`config.mk`:
```
export PLATFORM = ihp-sg13g2
export DESIGN_NAME = morse_encoder_fifo
export DESIGN_NICKNAME = d
export VERILOG_FILES = /design/src/rtl/morse_encoder_fifo.sv
export SDC_FILE = /design/constraint.sdc
export NUM_CORES = 1
export LEC_CHECK = 0
export BUFFER_PORTS_ARGS = -buffer_cell sg13g2_buf_2
export CORE_MARGIN = 20
export CORE_UTILIZATION = 38
export CTS_CLUSTER_SIZE = 8
export DETAILED_ROUTE_END_ITERATION = 6
export PLACE_DENSITY_LB_ADDON = 0.15
export SETUP_SLACK_MARGIN = 0.3
export SLEW_MARGIN = 20
export SYNTH_ARGS = -nofsm -noshare
export SYNTH_HDL_FRONTEND = slang
export SYNTH_SLANG_ARGS = --single-unit
```
`constraint.sdc`:
```
create_clock -name clock -period 1.47 [get_ports clock]
set_input_delay 0.294 -clock clock [delete_from_list [all_inputs] [get_ports clock]]
set_output_delay 0.294 -clock clock [all_outputs]
set_load 0.05 [all_outputs]
```
`src/rtl/morse_encoder_fifo.sv`:
```
// Morse LED encoder with a character FIFO: buffers pre-encoded characters and plays them as timed LED intervals.
// Optional length checking is enabled by defining MORSE_LEN_CHECK_EN.
module morse_encoder_fifo #(
    parameter int CODE_W     = 8,
    parameter int LEN_W      = 4,
    parameter int UNIT_CYC   = 1,
    parameter int FIFO_DEPTH = 4
) (
    input  logic              clock,
    input  logic              reset,
    input  logic              char_vald,
    input  logic [CODE_W-1:0] charcode_data,
    input  logic [LEN_W-1:0]  charlen_data,
    output logic              char_rdy,
    output logic              char_next,
    output logic              led_drv,
    output logic              busy,
    output logic              len_err
);

    localparam int AW    = $clog2(FIFO_DEPTH);
    localparam int TMR_W = $clog2(4 * UNIT_CYC);

    localparam logic [TMR_W-1:0] T_UNIT = TMR_W'(UNIT_CYC - 1);
    localparam logic [TMR_W-1:0] T_DASH = TMR_W'(3 * UNIT_CYC - 1);
    localparam logic [TMR_W-1:0] T_CGAP = TMR_W'(2 * UNIT_CYC - 1);
    localparam logic [TMR_W-1:0] T_WORD = TMR_W'(4 * UNIT_CYC - 1);

    typedef enum logic [2:0] {
        IDLE,
        MARK,
        SYM_GAP,
        CHAR_GAP,
        WORD
    } state_t;

    // ---------------- character FIFO ----------------
    logic [CODE_W-1:0] mem_code [FIFO_DEPTH];
    logic [LEN_W-1:0]  mem_len  [FIFO_DEPTH];
    logic [AW:0]       wr_ptr, rd_ptr;
    logic              full, empty, push, pop, len_bad;
    logic [LEN_W-1:0]  len_wr;
    logic [CODE_W-1:0] head_code;
    logic [LEN_W-1:0]  head_len;

    assign empty     = (wr_ptr == rd_ptr);
    assign full      = (wr_ptr[AW] != rd_ptr[AW]) && (wr_ptr[AW-1:0] == rd_ptr[AW-1:0]);
    assign char_rdy  = !full;
    assign len_bad   = (charlen_data > LEN_W'(CODE_W));
    assign head_code = mem_code[rd_ptr[AW-1:0]];
    assign head_len  = mem_len[rd_ptr[AW-1:0]];

`ifdef MORSE_LEN_CHECK_EN
    // Oversized characters are consumed from the source but never stored.
    assign push   = char_vald && char_rdy && !len_bad;
    assign len_wr = charlen_data;

    always_ff @(posedge clock) begin
        if (reset) len_err <= 1'b0;
        else       len_err <= char_vald && char_rdy && len_bad;
    end
`else
    assign push    = char_vald && char_rdy;
    assign len_wr  = len_bad ? LEN_W'(CODE_W) : charlen_data;
    assign len_err = 1'b0;
`endif

    always_ff @(posedge clock) begin
        if (push) begin
            mem_code[wr_ptr[AW-1:0]] <= charcode_data;
            mem_len[wr_ptr[AW-1:0]]  <= len_wr;
        end
    end

    always_ff @(posedge clock) begin
        if (reset) begin
            wr_ptr <= '0;
            rd_ptr <= '0;
        end else begin
            if (push) wr_ptr <= wr_ptr + (AW+1)'(1);
            if (pop)  rd_ptr <= rd_ptr + (AW+1)'(1);
        end
    end

    // ---------------- serialiser FSM ----------------
    state_t            state, state_n;
    logic [TMR_W-1:0]  timer, timer_n;
    logic [CODE_W-1:0] sreg, sreg_n;
    logic [LEN_W-1:0]  sym_cnt, sym_n;
    logic              expire, start, done;

    assign expire = (timer == '0);
    assign busy   = !empty || (state != IDLE);

    always_ff @(posedge clock) begin
        if (reset) begin
            state     <= IDLE;
            timer     <= '0;
            sreg      <= '0;
            sym_cnt   <= '0;
            led_drv   <= 1'b0;
            char_next <= 1'b0;
        end else begin
            state     <= state_n;
            timer     <= timer_n;
            sreg      <= sreg_n;
            sym_cnt   <= sym_n;
            led_drv   <= (state_n == MARK);
            char_next <= done;
        end
    end

    always_comb begin
        state_n = state;
        timer_n = expire ? timer : timer - TMR_W'(1);
        sreg_n  = sreg;
        sym_n   = sym_cnt;
        start   = 1'b0;
        done    = 1'b0;
        pop     = 1'b0;

        case (state)
            IDLE: begin
                if (!empty) start = 1'b1;
            end
            MARK: begin
                if (expire) begin
                    state_n = SYM_GAP;
                    timer_n = T_UNIT;
                    sreg_n  = sreg << 1;
                    sym_n   = sym_cnt - LEN_W'(1);
                end
            end
            SYM_GAP: begin
                if (expire) begin
                    if (sym_cnt != '0) begin
                        state_n = MARK;
                        timer_n = sreg[CODE_W-1] ? T_DASH : T_UNIT;
                    end else begin
                        state_n = CHAR_GAP;
                        timer_n = T_CGAP;
                    end
                end
            end
            CHAR_GAP, WORD: begin
                if (expire) begin
                    done = 1'b1;
                    if (!empty) start = 1'b1;
                    else        state_n = IDLE;
                end
            end
            default: state_n = IDLE;
        endcase

        // Shared load path lets a gap expiry chain straight into the next character.
        if (start) begin
            pop    = 1'b1;
            sreg_n = head_code;
            sym_n  = head_len;
            if (head_len == '0) begin
                state_n = WORD;
                timer_n = T_WORD;
            end else begin
                state_n = MARK;
                timer_n = head_code[CODE_W-1] ? T_DASH : T_UNIT;
            end
        end
    end

endmodule
```
==> summary.txt, run 1 <==
Status
  – Status: finished, violations left
  – Failing checks: max-fanout violations

STA
  – Clock Skew: 0.00475 ns
  – Final setup violation count: 0
  – Worst-Margin Slew: between 0.2 and 0.3 ns
  – Pins over their fanout limit: 1
  – Slew margin rel.: 89.2%
  – Fmax achieved: ~740 MHz
  – Setup TNS: 0 ns
  – Fin worst setup slack: 0.115 ns
  – Fin crit share: 92.2%
  – Post-layout min period: 1.35 ns
  – Min Hold Slack: 0.157 ns
  – Final hold vios: 0
  – Slew Viols, Final: 0
  – Unrepaired setup endpoints after global routing: yes

Global route
  – Vias in the first global route: 2,673
  – Wire length of the first global-routing pass: approximately 17 mm
  – Largest net degree at the start of global routing: 17
  – Initial antenna violation count: 0
  – GRT overflow: 0
  – Gr usage total: under 10%

Placement
  – HPWL after DPL: ~7.4 mm
  – PortBufs: 18
  – Post-Place Cell Area: 7190 sq um
  – Pre-CTS setup slack: 0.170 ns
  – Final estimated routing congestion in global placement: ~0.47

Finish
  – Commonest non-fill, non-tap cell in the layout: tiehi
  – Share of cells above drive strength 1: 21.7%
  – Design Area, Final: 8470 sq um
  – N_diodes: 0
  – Commonest cells after routing, fill and taps aside: 75 x tiehi, 64 x dfrbpq_1, 53 x mux2_1, 50 x buf_1, 28 x buf_8
  – Synth-to-Final Area Change: 30.5%
  – Final Net Count: roughly 460

Setup path
  – Cell breakdown of the critical path: xor2_1 > or3_2 > and2_1 > buf_1 > buf_1 > buf_1 > buf_1 > buf_2 > buf_2 > xnor2_1 > nor2_1
  – WP data arrival: 1.57 ns
  – Startpoint Class: register
  – Worst Path Required: roughly 1.7 ns
  – R2R setup slack: 0.12 ns
  – CP bufs+invs: 6
  – Max FO, Critical Path: 5
  – CP top delay family: buffers and inverters
  – Worst Setup End Kind: register
  – Critical Path Max Stage Delay: ~0.25 ns
  – Most used cell, CP: buf_1
  – Setup Crit Path Kind: reg -> reg
  – Crit-path slowest cell: or3_2

Die
  – Tap Count: 0
  – Initial Util: 40.0%
  – Total core area: 16,200 sq um
  – Die Footprint: 29,100 sq um
  – Die X: 171 microns
  – # rows: 33
  – Die Ht: 171 microns
  – Top-Level Pins: 20

Power and ir drop
  – Sw frac: 24.6%
  – Int Pwr: approximately 5.9 mW
  – VDD IR-drop max: approximately 0.0064 V
  – Lkg Pwr: 536 nW
  – Flop pwr share: 51.3%
  – NetSw: 1.93 mW
  – P per Cell Area: 926 nW/um^2
  – Clk pwr share: 19.0%
  – Combinational Power Share: 29.7%

Route
  – Iteration-0 DRC count of the detailed router: 133
  – Avg Vias per Cell: 5.47
  – # DRC: 0
  – Vias: 2,515
  – Pre-antenna DRT Iters: 4
  – Total wire length: 11.1 mm
  – WL/cell: 24.0 microns
  – DRT antenna net count: 0

Clock network
  – CTS tree: built
  – H-tree lvl count: 4
  – CTS Sinks: 75
  – Total CTS buffers: 17
  – Clock root buffer: buf_4
  – Hold bufs inserted after CTS: 0
  – Max clock buf depth: 2
  – Clock Latency Late Sink: ~0.33 ns
  – Register clock-pin slew on the reported worst setup and hold paths: 0.04 ns

Synthesis
  – Cell variety after synth: 33
  – #FFs+latches synth: 75
  – Mapped Avg Cell Area: 22.5 sq um
  – Yosys warns: 1
  – Area of the mapped netlist: 6490 sq um
  – Post-Synthesis Cells: 288
  – Sequential element share of the synthesized area: 56.6%

Hold path
  – Class of the worst hold path: in -> reg

Run
  – Max-cap violation count: 0
-- final timing paths --
| check | start | to | cells after the start |
|---|---|---|---|
| setup / recovery | rd_ptr[1] | wr_ptr[0] | 11 |
| hold / removal | reset | sreg[7] | 2 |
| setup reg to reg | rd_ptr[1] | wr_ptr[0] | 11 |
| hold reg to reg | sreg[0] | sreg[0] | 2 |
-- power groups by stage --
stage               sequential, mW  clock, mW  combinational (mW)
floorplan                     3.92          0                1.57
global placement              4.03          0                1.82
detailed placement            4.04          0                1.83
CTS                           4.02       1.53                2.05
global route                  4.08       1.62                2.54
finish                        4.02       1.49                2.33
-- stage by stage --
| stage | cells | total power, mW | utilization, % |
|---|---|---|---|
| after floorplan | 362 | 5.50 | - |
| after global placement | 383 | 5.85 | 44.3 |
| after detailed placement | 383 | 5.87 | 44.3 |
| after CTS | 448 | 7.60 | 50.3 |
| after global routing | 460 | 8.23 | 52.2 |
| final | 460 | 7.84 | 52.2 |
-- worst register-to-register path: stages, from the launching register on --
cell      delay (ns)
dfrbpq_2        0.19
xor2_1          0.12
or3_2           0.25
and2_1          0.10
buf_1           0.07
buf_1           0.07
buf_1           0.07
buf_1           0.07
buf_2           0.07
buf_2           0.07
xnor2_1         0.09
nor2_1          0.05
-- Yosys cell counts --
cell      count  area share, %
and3_1        2           0.39
nor4_1        5           0.84
tiehi         1           0.11
or3_2         1           0.22
o21ai_1       2           0.28
tielo         1           0.11
a21oi_1      14            2.0
nand2_1       9            1.0
and4_1        1           0.22
a221oi_1      1           0.22
nand3b_1      1           0.20
dfrbpq_1     75             57
nand3_1      11            1.5
buf_2         6           0.84
buf_1         8           0.89
and2_1        2           0.28
buf_8         1           0.36
nor2b_1       7           0.98
nor3_2        1           0.25
nand2_2       1           0.17
a22oi_1       5           0.84
xor2_1        4           0.89
xnor2_1       6            1.3
nand4_1       2           0.34
or2_1         2           0.28
a21oi_2       1           0.22
mux2_1       53             15
a21o_1        3           0.59
mux4_1       12            7.0
nor3_1       12            1.7
buf_4         4           0.89
inv_1         8           0.67
nor2_1       26            2.9
-- what timing repair did --
action,CTS,global route
setup buffers,33,12
endpoints found under the setup margin,56,76
resized for setup,38,35
pin swaps,13,12
-- state kept, by name (all words and copies together) (netlist names), named ones only --
| register | count |
|---|---|
| char_next | 1 |
| led_drv | 1 |
| mem_code | 32 |
| mem_len | 16 |
| rd_ptr | 3 |
| sreg | 8 |
| state | 3 |
| sym_cnt | 4 |
| timer | 2 |
| wr_ptr | 3 |
-- cells by family (layout without fill, tap and decap cells) --
logic type                Yosys count  after routing  share of synthesized area (%)
xor gates and xnor gates           10             10                           2.24
and+or+nand+nor                    83             83                           11.3
DFF                                75             75                           56.6
AOI/OAI and AO/OA                  26             26                           4.11
buffers and inverters              27            125                           3.66
muxes                              65             65                           21.9
other                               2             76                          0.224
-- metal layers --
layer	share of wire, %	track usage [%]	vias up	wire, microns
Metal1	-	-	1357	-
Metal2	56	14.2	1133	6240
Metal3	42	8.27	25	4640
Metal4	1.6	0	0	179
Metal5	0	0	-	0
-- area by class of cell --
class,instances,area (sq um)
inverters,8,43.5
flip-flops and latches,75,3690
multi-input cells,184,2690
clock inverters,5,27.2
repair buffers,85,998
tie cells,76,552
clock buffers,27,464
fillers,908,7750
Power figures use the tool's default switching activity.
==> inputs of run 2 (changes only) <==
Settings changed: CORE_MARGIN 20 to not set, MAX_ROUTING_LAYER set to Metal4.
==> run 2 against run 1 <==
Net effect:
- clock power about the same
- sequential share of layout area increased by 0.30 points
- setup slack about the same
- maximum frequency about the same
- cell count decreased by 2.2%
- the run still ends with max-fanout violations unresolved
- final area decreased by 0.77%
- flip-flop and latch count unchanged
- wire length decreased by 4.4%
==> summary.txt, run 2 (synthesis results as in run 1) <==
Status
  – Status: finished, violations left (unchanged)
  – Failing checks: max-fanout violations (unchanged)

Power and ir drop
  – Lkg Pwr: 572 nW (was 536 nW)
  – VDD IR-drop max: 0.00958 V (was 0.00641 V)
  – P per Cell Area: 933 nW/um^2 (was 926 nW/um^2)

STA
  – Unrepaired setup endpoints after global routing: yes (unchanged)
  – Slew margin rel.: 91.3% (was 89.2%)
  – Fin crit share: 92.2% (about the same)
  – Worst-Margin Slew: 0.217 ns (was 0.271 ns)
  – Final setup violation count: 0 (unchanged)
  – Final hold vios: 0 (unchanged)
  – Post-layout min period: 1.35 ns (about the same)
  – Setup TNS: 0 ns (unchanged)
  – Pins over their fanout limit: 1 (unchanged)
  – Clock Skew: 0.00494 ns (was 0.00475 ns)
  – Fmax achieved: 738 MHz (about the same)
  – Slew Viols, Final: 0 (unchanged)

Route
  – WL/cell: 23.5 microns (was 24.0 microns)
  – DRT antenna net count: 0 (unchanged)
  – Avg Vias per Cell: 5.27 (was 5.47)
  – Total wire length: 10.6 mm (was 11.1 mm)
  – Iteration-0 DRC count of the detailed router: 88 (was 133)
  – # DRC: 0 (unchanged)
  – Vias: 2,371 (was 2,515)
  – Pre-antenna DRT Iters: 4 (unchanged)

Setup path
  – Startpoint Class: register (unchanged)
  – Worst Path Required: 1.18 ns (was 1.68 ns)
  – Worst Setup End Kind: primary output (was register)
  – Max FO, Critical Path: 3 (was 5)
  – WP data arrival: 1.06 ns (was 1.57 ns)
  – Setup Crit Path Kind: reg -> out (was reg -> reg)

Clock network
  – Clock root buffer: buf_4 (unchanged)
  – Hold bufs inserted after CTS: 0 (unchanged)
  – H-tree lvl count: 4 (unchanged)
  – Max clock buf depth: 2 (unchanged)
  – CTS tree: built (unchanged)
  – CTS Sinks: 75 (unchanged)
  – Total CTS buffers: 17 (unchanged)
  – Register clock-pin slew on the reported worst setup and hold paths: 0.03 ns (was 0.04 ns)
  – Clock Latency Late Sink: 0.33 ns (about the same)

Global route
  – Initial antenna violation count: 0 (unchanged)
  – Wire length of the first global-routing pass: 16.7 mm (was 17.5 mm)
  – Largest net degree at the start of global routing: 17 (unchanged)
  – GRT overflow: 0 (unchanged)
  – Gr usage total: 7.55% (was 5.45%)
  – Vias in the first global route: 2,537 (was 2,673)

Hold path
  – Class of the worst hold path: in -> reg (unchanged)

Run
  – Max-cap violation count: 0 (unchanged)

Finish
  – Commonest cells after routing, fill and taps aside: 75 x tiehi, 66 x dfrbpq_1, 53 x mux2_1, 38 x buf_1, 32 x buf_8 (was 75 x tiehi, 64 x dfrbpq_1, 53 x mux2_1, 50 x buf_1, 28 x buf_8)
  – Design Area, Final: 8410 sq um (was 8470 sq um)
  – Share of cells above drive strength 1: 23.1% (was 21.7%)
  – Post-route insts no fill: 450 (was 460)
  – Max FFs per register: 32 (unchanged)
  – Synth-to-Final Area Change: 29.5% (was 30.5%)
  – N_diodes: 0 (unchanged)
  – Final Net Count: 452 (was 462)
  – Commonest non-fill, non-tap cell in the layout: tiehi (unchanged)

Placement
  – Post-Place Cell Area: 7220 sq um (was 7190 sq um)
  – Placed insts: 385 (was 383)
  – PortBufs: 18 (unchanged)
  – HPWL after DPL: 7.36 mm (was 7.39 mm)
  – Final estimated routing congestion in global placement: 0.565 (was 0.471)

Die
  – Initial Util: 38.8% (was 40.0%)
  – Tap Count: 0 (unchanged)
  – Total core area: 16,700 sq um (was 16,200 sq um)
  – Die Footprint: 27,500 sq um (was 29,100 sq um)
  – Die Ht: 166 microns (was 171 microns)
  – Die X: 166 microns (was 171 microns)
  – # rows: 34 (was 33)
  – Top-Level Pins: 20 (unchanged)
## run 2: cell count changes in the layout (fill, tap and decap cells not counted), moves of 3 or more
| cell | before | now |
|---|---|---|
| a21oi_1 | 13 | 10 |
| a21oi_2 | 2 | 5 |
| buf_1 | 50 | 38 |
| buf_8 | 28 | 32 |
## run 2: cell type report
class	count	area [sq um]
clock buffer	27	464
clock inverter	5	27.2
fill	935	8310
inverter	8	43.5
multi-input combinational	184	2710
sequential	75	3690
tie	76	552
timing repair buffer	75	920
## run 2: path summary, 6_finish.rpt
kind / startpoint / endpoint / slack, ns / cells after the start
max: wr_ptr[1] / busy / 0.12 / 5
min: reset / state[1] / 0.12 / 2
max reg2reg: wr_ptr[2] / mem_code[2][5] / 0.14 / 9
min reg2reg: sreg[3] / sreg[3] / 0.31 / 2
## run 2: metrics by stage
step / setup slack [ns] / hold slack [ns] / power [mW] / utilization, %
2_1_floorplan: 0.228 / 0.277 / 5.50 / -
6_report: 0.115 / 0.121 / 7.85 / 50.3
3_3_place_gp: 0.198 / 0.286 / 5.88 / 43.2
5_1_grt: 0.0512 / 0.0915 / 8.27 / 50.3
3_5_place_dp: 0.159 / 0.294 / 5.89 / 43.2
4_1_cts: 0.125 / 0.108 / 7.60 / 48.1
## run 2: metal layers
metal / track usage (%) / routed length, microns / vias up
Metal1: - / - / 1334
Metal3: 8.23 / 4470 / 14
Metal2: 14.2 / 6010 / 1023
Metal4: 0 / 90 / 0
Metal5: - / 0 / -
## run 2: repair_timing
action | in CTS | in global routing
gates cloned | 0 | 0
endpoints found under the hold margin | 0 | 0
setup endpoints to repair | 68 | 72
pin swaps | 9 | 16
resized for setup | 27 | 45
setup buffers | 24 | 9
## run 2: where the power goes
group          total, mW  switching, mW  internal [mW]
combinational       2.36           1.04           1.32
sequential          4.01          0.295           3.72
clock               1.48          0.569          0.906
## run 2: critical path, cell delays in order (launching register included)
cell      delay (ns)
dfrbpq_2        0.19
xor2_1          0.13
nor3_2          0.14
buf_2           0.12
nand2_2         0.05
buf_8           0.09
